==> src/rtl/traffic_pkg.sv <==
// Shared types and sizing helpers for the intersection phase controller.
package traffic_pkg;

   typedef enum logic [1:0] {
      ST_IDLE   = 2'd0,
      ST_GREEN  = 2'd1,
      ST_YELLOW = 2'd2,
      ST_ALLRED = 2'd3
   } state_t;

   typedef enum logic [1:0] {
      MODE_IDLE   = 2'd0,
      MODE_NORMAL = 2'd1,
      MODE_JAM    = 2'd2
   } mode_t;

   // Width needed to hold values 0..n-1, never narrower than one bit.
   function automatic int lane_w(input int n);
      return (n <= 2) ? 1 : $clog2(n);
   endfunction

   function automatic int cnt_w(input int a, input int b, input int c, input int d);
      int m;
      m = a;
      if (b > m) m = b;
      if (c > m) m = c;
      if (d > m) m = d;
      return $clog2(m + 1);
   endfunction

endpackage

==> src/rtl/traffic_phase_ctrl_rr_pick.sv <==
// Rotating-priority picker: first set request after ptr, wrapping; purely combinational.
module rr_pick
   import traffic_pkg::*;
#(
   parameter int N = 4,
   parameter int W = lane_w(N)
)(
   input  logic [N-1:0] req,
   input  logic [W-1:0] ptr,
   output logic [W-1:0] grant_idx,
   output logic         valid
);

   // Scan from farthest to nearest so the nearest request after ptr wins.
   always_comb begin
      grant_idx = '0;
      valid     = |req;
      for (int i = N; i >= 1; i--) begin
         if (req[(int'(ptr) + i) % N]) begin
            grant_idx = W'((int'(ptr) + i) % N);
         end
      end
   end

endmodule

==> src/rtl/traffic_phase_ctrl.sv <==
// Lane phase controller: GREEN/YELLOW(/ALLRED) sequencing with jam priority, registered lamps.
// TRAFFIC_ALLRED_EN adds an all-red clearance phase between yellow and the next green.
module traffic_phase_ctrl
   import traffic_pkg::*;
#(
   parameter int N_LANES          = 4,
   parameter int GREEN_CYCLES     = 16,
   parameter int JAM_GREEN_CYCLES = 32,
   parameter int YELLOW_CYCLES    = 4,
   parameter int ALLRED_CYCLES    = 2,
   parameter int MAX_EXT          = 2,
   localparam int LANE_W          = lane_w(N_LANES)
)(
   input  logic               clk,
   input  logic               rst_n,
   input  logic [N_LANES-1:0] traffic_jam,
   output logic [N_LANES-1:0] allow,
   output logic [N_LANES-1:0] warn,
   output logic [1:0]         mode,
   output logic [LANE_W-1:0]  active_lane
);

   localparam int CNT_W = cnt_w(GREEN_CYCLES, JAM_GREEN_CYCLES, YELLOW_CYCLES, ALLRED_CYCLES);
   localparam int EXT_W = lane_w(MAX_EXT + 1);

   localparam logic [CNT_W-1:0]  T_GREEN   = CNT_W'(GREEN_CYCLES - 1);
   localparam logic [CNT_W-1:0]  T_JAM     = CNT_W'(JAM_GREEN_CYCLES - 1);
   localparam logic [CNT_W-1:0]  T_YELLOW  = CNT_W'(YELLOW_CYCLES - 1);
`ifdef TRAFFIC_ALLRED_EN
   localparam logic [CNT_W-1:0]  T_ALLRED  = CNT_W'(ALLRED_CYCLES - 1);
`endif
   localparam logic [EXT_W-1:0]  EXT_MAX   = EXT_W'(MAX_EXT);
   localparam logic [LANE_W-1:0] LAST_LANE = LANE_W'(N_LANES - 1);

   state_t              r_state,  w_state_nxt;
   mode_t               r_mode,   w_mode_nxt;
   logic [CNT_W-1:0]    r_timer,  w_timer_nxt;
   logic [EXT_W-1:0]    r_ext,    w_ext_nxt;
   logic [LANE_W-1:0]   r_ptr,    w_ptr_nxt;
   logic [LANE_W-1:0]   r_lane,   w_lane_nxt;
   logic [N_LANES-1:0]  r_allow,  w_allow_nxt;
   logic [N_LANES-1:0]  r_warn,   w_warn_nxt;

   logic [LANE_W-1:0]   w_jam_idx;
   logic                w_jam_vld;
   logic [LANE_W-1:0]   w_norm_idx;
   logic                w_jam_other;
   logic                w_jam_self;
   logic                w_do_pick;

   function automatic logic [N_LANES-1:0] onehot(input logic [LANE_W-1:0] l);
      onehot    = '0;
      onehot[l] = 1'b1;
   endfunction

   rr_pick #(
      .N (N_LANES),
      .W (LANE_W)
   ) u_rr_pick (
      .req       (traffic_jam),
      .ptr       (r_ptr),
      .grant_idx (w_jam_idx),
      .valid     (w_jam_vld)
   );

   assign w_norm_idx  = (r_ptr == LAST_LANE) ? '0 : r_ptr + LANE_W'(1);
   assign w_jam_other = |(traffic_jam & ~onehot(r_lane));
   assign w_jam_self  = traffic_jam[r_lane];

   always_comb begin
      w_state_nxt = r_state;
      w_mode_nxt  = r_mode;
      w_timer_nxt = r_timer - CNT_W'(1);
      w_ext_nxt   = r_ext;
      w_ptr_nxt   = r_ptr;
      w_lane_nxt  = r_lane;
      w_do_pick   = 1'b0;

      case (r_state)
         ST_IDLE: w_do_pick = 1'b1;
         ST_GREEN: begin
            if (r_mode == MODE_JAM) begin
               if (r_timer == '0) begin
                  // A lone persisting jam keeps its green, up to EXT_MAX reloads.
                  if (w_jam_self && !w_jam_other && (r_ext < EXT_MAX)) begin
                     w_timer_nxt = T_JAM;
                     w_ext_nxt   = r_ext + EXT_W'(1);
                  end else begin
                     w_state_nxt = ST_YELLOW;
                     w_timer_nxt = T_YELLOW;
                  end
               end
            end else if (w_jam_other || (r_timer == '0)) begin
               w_state_nxt = ST_YELLOW;
               w_timer_nxt = T_YELLOW;
            end
         end
         ST_YELLOW: begin
            if (r_timer == '0) begin
`ifdef TRAFFIC_ALLRED_EN
               w_state_nxt = ST_ALLRED;
               w_timer_nxt = T_ALLRED;
`else
               w_do_pick   = 1'b1;
`endif
            end
         end
         ST_ALLRED: begin
            if (r_timer == '0) w_do_pick = 1'b1;
         end
         default: w_state_nxt = ST_IDLE;
      endcase

      if (w_do_pick) begin
         w_state_nxt = ST_GREEN;
         w_ext_nxt   = '0;
         if (w_jam_vld) begin
            w_lane_nxt  = w_jam_idx;
            w_mode_nxt  = MODE_JAM;
            w_timer_nxt = T_JAM;
         end else begin
            w_lane_nxt  = w_norm_idx;
            w_mode_nxt  = MODE_NORMAL;
            w_timer_nxt = T_GREEN;
         end
         w_ptr_nxt = w_lane_nxt;
      end

      w_allow_nxt = (w_state_nxt == ST_GREEN)  ? onehot(w_lane_nxt) : '0;
      w_warn_nxt  = (w_state_nxt == ST_YELLOW) ? onehot(w_lane_nxt) : '0;
   end

   always_ff @(posedge clk or negedge rst_n) begin
      if (!rst_n) begin
         r_state <= ST_IDLE;
         r_mode  <= MODE_IDLE;
         r_timer <= '0;
         r_ext   <= '0;
         r_ptr   <= LAST_LANE;
         r_lane  <= '0;
         r_allow <= '0;
         r_warn  <= '0;
      end else begin
         r_state <= w_state_nxt;
         r_mode  <= w_mode_nxt;
         r_timer <= w_timer_nxt;
         r_ext   <= w_ext_nxt;
         r_ptr   <= w_ptr_nxt;
         r_lane  <= w_lane_nxt;
         r_allow <= w_allow_nxt;
         r_warn  <= w_warn_nxt;
      end
   end

   assign allow       = r_allow;
   assign warn        = r_warn;
   assign mode        = r_mode;
   assign active_lane = r_lane;

endmodule

==> config.mk <==
export PLATFORM = ihp-sg13g2
export DESIGN_NAME = traffic_phase_ctrl
export DESIGN_NICKNAME = d
export VERILOG_FILES = /design/src/rtl/traffic_pkg.sv /design/src/rtl/traffic_phase_ctrl_rr_pick.sv /design/src/rtl/traffic_phase_ctrl.sv
export SDC_FILE = /design/constraint.sdc
export NUM_CORES = 1
export LEC_CHECK = 0
export ABC_AREA = 1
export CORE_MARGIN = 22
export CORE_UTILIZATION = 55
export CTS_BUF_LIST = sg13g2_buf_8
export DETAILED_ROUTE_END_ITERATION = 10
export DONT_BUFFER_PORTS = 1
export GPL_TIMING_DRIVEN = 0
export PLACE_DENSITY = 0.76
export SYNTH_ARGS = -nofsm -noshare
export SYNTH_HDL_FRONTEND = slang
export SYNTH_SLANG_ARGS = --single-unit
==> constraint.sdc <==
create_clock -name clk -period 1.05 [get_ports clk]
set_input_delay 0.105 -clock clk [delete_from_list [all_inputs] [get_ports clk]]
set_output_delay 0.105 -clock clk [all_outputs]
set_load 0.01 [all_outputs]
======== Yosys cells after proc, flatten, opt, wreduce, memory -nomap -nowiden ========
Index checks and enable logic that the tools add are counted.
W data, S select, Z words.
cells by class
  $lt $le $gt $ge ......................... 9
  mux-type cells .......................... 48
  bitwise logic cells ..................... 6
  reduce and logical (&&, ||, !) cells .... 20
  $add $sub $neg .......................... 7
  eq/ne operators ......................... 7
operators with widths
  operator               count
  $mux W2                19
  $mux W6                5
  $lt A3 B4 Y1 const B   4
  $mux W1                12
  $bmux W1 S2            5
  $eq A2 B2 Y1 const B   5
  $mux W5                2
  $reduce_or A2 Y1       5
  $add A2 B1 Y2 const B  4
  $mux W4                2
  $reduce_bool A2 Y1     4
  $reduce_or A4 Y1       2
  $logic_not A6 Y1       1
  $lt A2 B3 Y1 const B   2
  $sub A6 B1 Y6 const B  1
  $add A2 B2 Y2 const B  2
  $and A1 B1 Y1 const A  4
  $and A4 B4 Y4          1
  $demux W1 S2           2
  $eq A2 B1 Y1 const B   2
  $ge A2 B1 Y1 const B   2
  $logic_and A1 B1 Y1    4
  $not A4 Y4             1
  $reduce_and A4 Y1      1
  other kinds (5)        5
word-level totals
  output and inout bits ................... 12
  register bits ........................... 24

======== Logic depth before layout (Yosys ltp) ========
Gate-level depths: netlist (run 1).
  depth after elaboration ................. 17
  depth in mapped cells ................... 13
  gate-level depth less buffers ........... 13

======== Hierarchy ========
From an unflattened synthesis (run 1), not the netlist that was laid out.
second synthesis, totals
  cells, all modules ...................... 166
  area, all modules ....................... 2411.3 um2
modules (own cells, without submodules)
  module              cells each  area each (um2)  times used
  traffic_phase_ctrl  130         2090.2           1
  rr_pick             36          321.1            1

======== Worst setup path after synthesis (run 1) ========
No wires, ideal clock.
  kind .................................... register -> register
  from .................................... register r_timer[0]
  to ...................................... register r_allow[1], in the netlist allow[1]
  arrival ................................. 1006 ps
  required time ........................... 928 ps
  setup slack ............................. -78 ps
  cell stages (with the launch flop) ...... 10
  path buffers ............................ 0
  cells stage by stage .................... dfrbpq_1 -> nor3_2 -> nand4_1 -> nand2_2 -> nand2_2 -> inv_4 -> nand3_1 -> nand2_2 -> nand2_2 -> nor2_1
on the way
  longest elaborated chain between the ends .. 9
  elaborated cells on any way between the ends .. 17
ends and longest elaborated chain
  element                                                                    line                                                 source
  start, declared                                                            traffic_phase_ctrl.sv:37                             logic [CNT_W-1:0] r_timer, w_timer_nxt;
  start signal, assigned                                                     traffic_phase_ctrl.sv:146                            r_timer <= w_timer_nxt;
  $logic_not A6 Y1 *                                                         traffic_phase_ctrl.sv:99, traffic_phase_ctrl.sv:109
  $mux W1 *                                                                  traffic_phase_ctrl.sv:99, traffic_phase_ctrl.sv:109
  $pmux W1 S2 *                                                              traffic_phase_ctrl.sv:79                             case (r_state)
  $mux W2 *                                                                  traffic_phase_ctrl.sv:114                            if (w_do_pick) begin
  named net w_lane_nxt[0]                                                    traffic_phase_ctrl.sv:40                             logic [LANE_W-1:0] r_lane, w_lane_nxt;
  $lt A2 B3 Y1 (not written as such) / $ge A2 B1 Y1 (equally long branches)  traffic_phase_ctrl.sv:53                             onehot[l] = 1'b1;
  $logic_and A1 B1 Y1 (not written as such)                                  traffic_phase_ctrl.sv:53
  $mux W1 (not written as such)                                              traffic_phase_ctrl.sv:53
  $demux W1 S2 *                                                             traffic_phase_ctrl.sv:53
  $mux W4 *                                                                  traffic_phase_ctrl.sv:129                            w_allow_nxt = (w_state_nxt == ST_GREEN) ? onehot(w_lane_nxt) : '0;
  named net w_allow_nxt[1]                                                   traffic_phase_ctrl.sv:41                             logic [N_LANES-1:0] r_allow, w_allow_nxt;
  end signal, assigned                                                       traffic_phase_ctrl.sv:150                            r_allow <= w_allow_nxt;
  end, declared                                                              traffic_phase_ctrl.sv:41
Mark *: on every way through the listed nets, which the timed path passes. The rest lies on a longest branch.
A chain may end at the register's enable or synchronous reset.

======== Worst setup path in the final report (run 1) ========
  from .................................... register r_ptr[0]
  to ...................................... register r_allow[3], in the netlist allow[3]
on the way
  longest elaborated chain between the ends .. 15
  elaborated cells on any way between the ends .. 31
ends and longest elaborated chain
  element                                                                    line                                                                source
  start, declared                                                            traffic_phase_ctrl.sv:39                                            logic [LANE_W-1:0] r_ptr, w_ptr_nxt;
  start signal, assigned                                                     traffic_phase_ctrl.sv:148                                           r_ptr <= w_ptr_nxt;
  $add A2 B1 Y2                                                              traffic_phase_ctrl_rr_pick.sv:19, traffic_phase_ctrl_rr_pick.sv:20
  $bmux W1 S2                                                                traffic_phase_ctrl_rr_pick.sv:19                                    if (req[(int'(ptr) + i) % N]) begin
  $mux W1 (not written as such) (2 in a row)                                 traffic_phase_ctrl_rr_pick.sv:19
  $mux W2 (4 in a row)                                                       traffic_phase_ctrl_rr_pick.sv:19
  $mux W2 *                                                                  traffic_phase_ctrl.sv:117                                           if (w_jam_vld) begin
  $mux W2 *                                                                  traffic_phase_ctrl.sv:114
  named net w_lane_nxt[0]                                                    traffic_phase_ctrl.sv:40
  $lt A2 B3 Y1 (not written as such) / $ge A2 B1 Y1 (equally long branches)  traffic_phase_ctrl.sv:53
  $logic_and A1 B1 Y1 (not written as such)                                  traffic_phase_ctrl.sv:53
  $mux W1 (not written as such)                                              traffic_phase_ctrl.sv:53
  $demux W1 S2 *                                                             traffic_phase_ctrl.sv:53
  $mux W4 *                                                                  traffic_phase_ctrl.sv:129
  named net w_allow_nxt[3]                                                   traffic_phase_ctrl.sv:41
Mark *: on every way through the listed nets, which the timed path passes. The rest lies on a longest branch. The select of a mux whose other input is x is not followed.

==> run metrics, run 1 <==
final layout net count=237; Initial Utilization=57.6%; Initial DRT Pass Iterations=4; Pwr Density=1490 nW/um2; # H-tree levels=2; post-route antenna net violation count=0; syn_area_per_cell=13.2 um2; final setup violation count=19; Worst Hold Class=input port to asynchronous set/reset pin; Worst slew margin=89.0%; DP HPWL=3230 um; static leakage=95.0 nW; grt ovf=0; initial antenna violation count=0; Yosys reg bits=24; register area=1190 um2; Syn Std Cell Area=2450 um2; outcome=complete, but fails checks; Clock transition at path regs=0.03 ns; Main synth FF type=dfrbpq_1; r2r setup slk=-0.23 ns; routability congestion estimate from global placement=0.490; CP Class=flip-flop to flip-flop; worst-skew pair later-pin latency=0.14 ns; main area contributors after synthesis=dfrbpq_1 (48%), nand2_1 (19%), nor2_1 (8.0%); Ys Warns=1; Final min period=1.28 ns; Tcrit/Tclk final=122%; Tap Count=0; path depth of the worst reg2reg path=12; DIE AREA=12300 um2; root buffer cell=buf_8; Worst setup EP type=flip-flop; final hold vios=0; WP data required=1.07 ns; Avg WL per Cell=20.7 um; share of the synthesized area in the top cell type=47.9%; Clock Sinks=24; overall routing resource usage=5.39%; DR iter-0 viols=101; # DRC=0; Peak VDD IR=11500 uV; synth unique cells=19; # port buffers=0; Synth Net Count=192; row count=17; io pins=18; crit path launch type=flip-flop; share of post-route cells with drive strength above 1=28.6%; sequential cell area fraction in the yosys report=47.9%; vias=1308; Setup WS post-layout=-0.230 ns; CTS buffer count=5; Post-synth top cells=nand2_1 (63), nor2_1 (27), dfrbpq_1 (24), inv_1 (24), o21ai_1 (9); Placed Area=2490 um2; Post-Synthesis Cells=186; CP max FO=8; MaxCap Viol Count=0; worst flop-to-flop path endpoint=allow[3]; pins over their fanout limit=0; clk buf depth=2; Fmax=781 MHz; vias per inst=5.66; pre-CTS WS=-0.453 ns; first-pass GRT wire length=7390 um; fin. max-slew vios=0; Design Area, Final=3120 um2; Final Skew=0.00384 ns; Core ar.=4260 um2; arrival time worst endpoint=1.30 ns; pin count of the biggest net entering global routing=25; dominant cell type by area after synthesis=dfrbpq_1; worst slew pin tran=0.275 ns; violated checks=setup timing; most frequent cell after synthesis=nand2_1; Antenna diodes=0; final WL=4770 um; RSZ-0062 raised after global routing=yes; Worst R2R Start=r_ptr[0]; fill count=187; Chip Height=111 um; Synth-to-Final Area Change=27.3%; die width=111 um; area of the multi-input gates=1270 um2; TritonCTS clock tree=built; vias in the first global route=1208
where the power goes:
group,internal (W),total [W],switching (W)
logic,0.000954,0.00212,0.00116
clock network,0.000357,0.000576,0.000219
registers,0.00173,0.00195,0.000223
routing by layer:
layer	routed length, um	GRT usage [%]
Metal2	2630	14.8
Metal3	1870	7.67
Metal4	276	0
Metal5	0	0
worst max-delay path by stage:
stage / to / depth (start not counted) / slack [ns] / start
floorplan: allow[1] / 9 / -0.07 / r_timer[2]
finish: allow[3] / 12 / -0.23 / r_ptr[0]
global route: allow[3] / 10 / -0.33 / r_timer[1]
detailed placement: allow[3] / 12 / -0.45 / r_ptr[0]
CTS: allow[2] / 12 / -0.19 / r_ptr[0]
global placement: allow[1] / 9 / -0.30 / r_timer[2]
timing repair:
action                                  4_1_cts  5_1_grt
endpoints found under the setup margin       24       24
setup buffers                                25       14
pin swaps                                    16       17
resized for setup                            38       22
hold buffers                                  0        0
through the flow:
| stage | setup TNS, ns | hold WS, ns | instances | total power (W) | utilization, % |
|---|---|---|---|---|---|
| after global routing | -4.82 | 0.0561 | 231 | 0.00492 | 73.4 |
| after detailed placement | -6.03 | 0.214 | 189 | 0.00321 | 58.4 |
| after floorplan | -0.432 | 0.202 | 186 | 0.00289 | - |
| after global placement | -3.10 | 0.211 | 186 | 0.00311 | 57.9 |
| final | -2.77 | 0.0591 | 231 | 0.00464 | 73.4 |
| after CTS | -2.04 | 0.0628 | 219 | 0.00431 | 69.4 |
area by class of cell:
class	count	area share, %
plain buffers	1	0.755
clock buffers	5	3.78
clock inverters	2	0.349
inverters	25	5.29
multi-input cells	136	40.6
flip-flops and latches	24	38.0
repair buffers	38	11.3
kinds of logic (layout without fill, tap and decap cells):
group,count (synthesis),after routing,share of synthesized area (%)
flip-flops,24,24,47.9
buffers and inverters,26,71,6.36
AO/OA/AOI/OAI,18,18,6.95
AND/OR/NAND/NOR,114,114,36.4
XOR/XNOR,4,4,2.37
critical path: stages, from the launching register on:
cell	delay [ns]
dfrbpq_2	0.20
buf_8	0.08
buf_16	0.07
xor2_1	0.12
nand2_1	0.08
nand2_2	0.09
nor2b_2	0.06
nand2_2	0.05
nand2_2	0.04
nand3_1	0.14
nand2_2	0.09
nand2_2	0.08
nor2_1	0.05
registers in the layout, indices dropped and copies added, names as in the netlist:
name / count
mode: 2
r_ext: 2
allow: 4
r_state: 2
r_ptr: 2
active_lane: 2
r_timer: 6
warn: 4
placed cells by master, fill, tap and decap left out, types with 4 or more instances in the layout:
master    Yosys  final
a21oi_2       0      4
buf_1         0     32
buf_8         0      8
dfrbpq_1     24     18
dfrbpq_2      0      6
inv_1        24     19
inv_2         0      4
inv_4         1      4
nand2_1      63     45
nand2_2       5     23
nand3_1       7      7
nor2_1       27     20
nor2_2        0      7
nor3_2        1      5
o21ai_1       9      9
Note: power is estimated with default switching activity, not from simulation.
==> run 2, diff against run 1 <==
ABC_CLOCK_PERIOD_IN_PS = 1500   (was not set)
PLACE_DENSITY = 0.73   (was 0.76)
clock period = 1.5 ns   (was 1.05 ns; I/O delays follow)
==> run 2 against run 1 <==
Against the previous run:
- the flow now finishes without violations
- non-clock buffer count is 32 lower
- sequential power is 31% lower
- sequential cell count stayed put
- via count is 14% lower
==> run metrics, run 2 (synthesis results as in run 1) <==
Worst Hold Class=input port to asynchronous set/reset pin; Placed Area=2470 um2; Clock transition at path regs=0.03 ns; area of the multi-input gates=1120 um2; DR iter-0 viols=90; fin. max-slew vios=0; Fmax=728 MHz; pins over their fanout limit=0; # H-tree levels=2; Pwr Density=1000 nW/um2; top cell family by delay on the critical path=simple AND/OR/NAND/NOR gates; first-pass GRT wire length=6530 um; worst flop-to-flop path endpoint=allow[2]; MaxCap Viol Count=0; final layout net count=205; initial antenna violation count=0; Tap Count=0; leading cell types in the layout, fill and taps excluded=nand2_1 (63), nor2_1 (27), inv_1 (24); Peak VDD IR=9810 uV; Synth-to-Final Area Change=7.10%; arrival time worst endpoint=1.39 ns; clk buf depth=2; pin count of the biggest net entering global routing=25; DIE AREA=12300 um2; Crit path largest cell delay=0.20 ns; static leakage=113 nW; CTS buffer count=5; WP data required=1.52 ns; share of post-route cells with drive strength above 1=8.63%; Non-Filler Instances=197; io pins=18; row count=17; wire length on Metal3=1620 um; most common cell after layout, fill and taps aside=nand2_1; crit path launch type=flip-flop; die width=111 um; Antenna diodes=0; Initial Utilization=57.6%; Final Skew=0.00255 ns; routability congestion estimate from global placement=0.488; Worst R2R Start=r_timer[0]; outcome=finished, final reports clean; hold_buf cts=0; r2r setup slk=0.13 ns; fill count=237; Chip Height=111 um; Clock Sinks=24; root buffer cell=buf_8; # DRC=0; RSZ-0062 raised after global routing=no; total power=0.00264 W; Tcrit/Tclk final=91.5%; Critical path buffers and inverters=3; max FFs per register=6; Worst setup EP type=flip-flop; CP Class=flip-flop to flip-flop; # port buffers=0; vias in the first global route=1081; post-route antenna net violation count=0; worst slew pin tran=0.242 ns; Avg WL per Cell=20.1 um; Design Area, Final=2630 um2; Core ar.=4260 um2; final hold vios=0; WL Metal2=2180 um; overall routing resource usage=4.79%; Slowest-stage cell, CP=dfrbpq_1; CP max FO=8; vias=1126; DP HPWL=3100 um; Setup WS post-layout=0.127 ns; grt ovf=0; final setup violation count=0; worst-skew pair later-pin latency=0.14 ns; final WL=3970 um; Placed Cells=189; Metal4 routed WL=157 um; critical path, cell by cell=nor3_2 -> nand4_1 -> buf_2 -> nand2_2 -> nand2_2 -> buf_2 -> inv_4 -> nand2_1 -> nand2_1 -> nand3_1 -> nor2_1; path depth of the worst reg2reg path=11; Setup Total Neg Slack=0 ns; Final min period=1.37 ns; TritonCTS clock tree=built; register area=1180 um2; Worst slew margin=90.3%; Initial DRT Pass Iterations=4; Largest Register=r_timer; pre-CTS WS=0.0298 ns; vias per inst=5.72
run 2: routing by layer:
metal | share of wire [%] | global-route usage [%] | up-vias
Metal1 | - | - | 617
Metal5 | 0 | 0 | -
Metal3 | 41 | 7.11 | 42
Metal4 | 4.0 | 0.0791 | 0
Metal2 | 55 | 12.7 | 467
run 2: timing repair:
| item | 4_1_cts | 5_1_grt |
|---|---|---|
| setup endpoints to repair | 0 | 9 |
| setup buffers | 0 | 3 |
| resized for setup | 0 | 4 |
| endpoints found under the hold margin | 0 | 0 |
run 2: per-stage QoR:
stage | utilization (%) | hold slack (ns)
6_report | 61.7 | 0.107
4_1_cts | 60.9 | 0.111
3_5_place_dp | 58.1 | 0.258
5_1_grt | 61.7 | 0.104
2_1_floorplan | - | 0.247
3_3_place_gp | 57.6 | 0.258
run 2: area by class of cell:
cell class                 instances  share of cell area (%)
sequential                        24                    44.8
multi-input combinational        136                    42.7
inverter                          25                    5.39
clock buffer                       5                    4.49
timing repair buffer               6                    2.07
buffer                             1                   0.552
run 2: worst max path at each step:
stage / start / to / cells after the start / slack [ns]
detailed placement: r_ptr[0] / warn[1] / 12 / 0.03
CTS: r_ptr[0] / warn[1] / 12 / 0.01
finish: r_timer[0] / allow[2] / 11 / 0.13
floorplan: r_timer[0] / allow[1] / 9 / 0.37
global route: r_timer[0] / warn[2] / 11 / 0.009
global placement: r_timer[0] / allow[3] / 9 / 0.14
run 2: worst reg2reg max path, stage delays in order (launching register included):
cell and delay [ns]:
dfrbpq_1 0.20, nor3_2 0.14, nand4_1 0.13, buf_2 0.12
nand2_2 0.04, nand2_2 0.07, buf_2 0.14, inv_4 0.06
nand2_1 0.07, nand2_1 0.09, nand3_1 0.12, nor2_1 0.07
run 2: where the power goes:
part	internal, W	total [W]	switching [W]
sequential	0.00120	0.00134	0.000144
combinational	0.000348	0.000909	0.000561
clock	0.000245	0.000389	0.000144
==> run 3, diff against run 2 <==
CELL_PAD_IN_SITES_DETAIL_PLACEMENT = 1   (was not set)
CELL_PAD_IN_SITES_GLOBAL_PLACEMENT = 1   (was not set)
CORE_UTILIZATION = 52   (was 55)
GPL_TIMING_DRIVEN = not set   (was 0)
PLACE_DENSITY = not set   (was 0.73)
PLACE_DENSITY_LB_ADDON = 0.1   (was not set)
==> run 3 against run 2 <==
Against the previous run:
- non-clock buffer count is 3 lower
- first-iteration DRC count is 48% lower
- maximum frequency is 3.4% higher
- design area is 1.3% lower
- critical path type unchanged
- largest cell class unchanged
- highest routed layer unchanged
==> run metrics, run 3 (synthesis results as in run 1) <==
die width=113 um; Tcrit/Tclk final=88.5%; Initial Utilization=56.0%; max FFs per register=6; grt ovf=0; clk buf depth=2; Final Skew=0.00287 ns; CP Class=flip-flop to flip-flop; first-pass GRT wire length=7460 um; DR iter-0 viols=47; worst-skew pair later-pin latency=0.14 ns; Critical path buffers and inverters=3; vias=1135; final setup violation count=0; CTS buffer count=5; io pins=18; crit path launch type=flip-flop; Worst R2R Start=r_timer[0]; vias per inst=5.85; post-route antenna net violation count=0; Antenna diodes=0; pin count of the biggest net entering global routing=25; root buffer cell=buf_8; Tap Count=0; final WL=4530 um; Worst slew margin=90.7%; MaxCap Viol Count=0; most common cell after layout, fill and taps aside=nand2_1; # DRC=0; Peak VDD IR=7400 uV; overall routing resource usage=5.43%; Setup WS post-layout=0.172 ns; path depth of the worst reg2reg path=9; RSZ-0062 raised after global routing=no; arrival time worst endpoint=1.34 ns; share of post-route cells with drive strength above 1=8.25%; worst flop-to-flop path endpoint=r_timer[4]; DP HPWL=3650 um; critical path, cell by cell=nor3_2 -> nand4_1 -> nand2_2 -> nand2_2 -> buf_1 -> buf_1 -> nor2_1 -> inv_1 -> o21ai_1; Pwr Density=1020 nW/um2; Clock transition at path regs=0.03 ns; vias in the first global route=1196; Final min period=1.33 ns; Worst Hold Class=input port to asynchronous set/reset pin; WP data required=1.51 ns; Avg WL per Cell=23.4 um; DIE AREA=12700 um2; pre-CTS WS=0.162 ns; r2r setup slk=0.17 ns; leading cell types in the layout, fill and taps excluded=nand2_1 (63), nor2_1 (27), inv_1 (23); register area=1180 um2; Crit path largest cell delay=0.24 ns; Synth-to-Final Area Change=5.70%; pins over their fanout limit=0; TritonCTS clock tree=built; Chip Height=113 um; top cell family by delay on the critical path=simple AND/OR/NAND/NOR gates; area of the multi-input gates=1120 um2; CP max FO=6; outcome=finished, final reports clean; routability congestion estimate from global placement=0.485; Worst Setup SP=r_timer[0]; Initial DRT Pass Iterations=4; Clock Sinks=24; Setup Total Neg Slack=0 ns; fin. max-slew vios=0; static leakage=98.1 nW; Worst Setup EP=r_timer[4]; Fmax=753 MHz; Slowest-stage cell, CP=nand4_1; Worst setup EP type=flip-flop; initial antenna violation count=0; fill count=335; final layout net count=202; WP depth=9; final hold vios=0; # H-tree levels=2; # port buffers=0; Core ar.=4380 um2; post-CTS setup buffer count=0; worst slew pin tran=0.233 ns; Largest Register=r_timer; row count=17
## run 3: changes by cell type in the layout (fill, tap and decap cells not counted)
cell	previous run	this run
buf_4	2	0
buf_2	2	1
dfrbpq_1	23	22
dfrbpq_2	1	2
inv_1	24	23
inv_2	0	1
## run 3: cell type report
class / count / area share [%]
clock buffer: 5 / 4.55
inverter: 25 / 5.53
multi-input combinational: 136 / 43.2
sequential: 24 / 45.5
timing repair buffer: 4 / 1.19
## run 3: per-stage QoR
step / utilization [%] / instance area (um2) / power (W) / hold slack [ns] / cells
after floorplan: - / 2450 / 0.00201 / 0.247 / 186
after global placement: 56.3 / 2470 / 0.00220 / 0.257 / 189
after detailed placement: 56.3 / 2470 / 0.00225 / 0.257 / 189
after CTS: 59.0 / 2590 / 0.00266 / 0.106 / 194
after global routing: 59.2 / 2590 / 0.00284 / 0.0973 / 194
final: 59.2 / 2590 / 0.00265 / 0.104 / 194
## run 3: worst min-delay path by stage
| stage | slack [ns] | start | cells past startpoint | to |
|---|---|---|---|---|
| detailed placement | 0.26 | rst_n | 0 | warn[3] |
| floorplan | 0.25 | rst_n | 0 | active_lane[0] |
| global placement | 0.26 | rst_n | 0 | warn[3] |
| finish | 0.10 | rst_n | 0 | warn[3] |
| global route | 0.1 | rst_n | 0 | warn[3] |
| CTS | 0.11 | rst_n | 0 | warn[3] |
## run 3: worst reg2reg max path, stage delays in order (launching register included)
cell and delay [ns]:
dfrbpq_1 0.20, nor3_2 0.14, nand4_1 0.24, nand2_2 0.08
nand2_2 0.07, buf_1 0.11, buf_1 0.15, nor2_1 0.13
inv_1 0.05, o21ai_1 0.04
## run 3: report_power, final
part	internal (W)	total (W)	switching (W)
clock network	0.000246	0.000395	0.000150
registers	0.00120	0.00135	0.000151
logic	0.000321	0.000900	0.000578
## run 3: per-layer routing
metal / share of wire, % / wire length [um] / track usage, % / vias to the layer above
Metal4: 1.2 / 53 / 0.0384 / 0
Metal2: 58 / 2620 / 14.3 / 506
Metal3: 41 / 1860 / 8.21 / 15
Metal5: 0 / 0 / 0 / -
Metal1: - / - / - / 614
## run 3: timing repair
action | in CTS | in global routing
gates resized for setup | 0 | 4
endpoints found under the setup margin | 0 | 3
hold buffers | 0 | 0
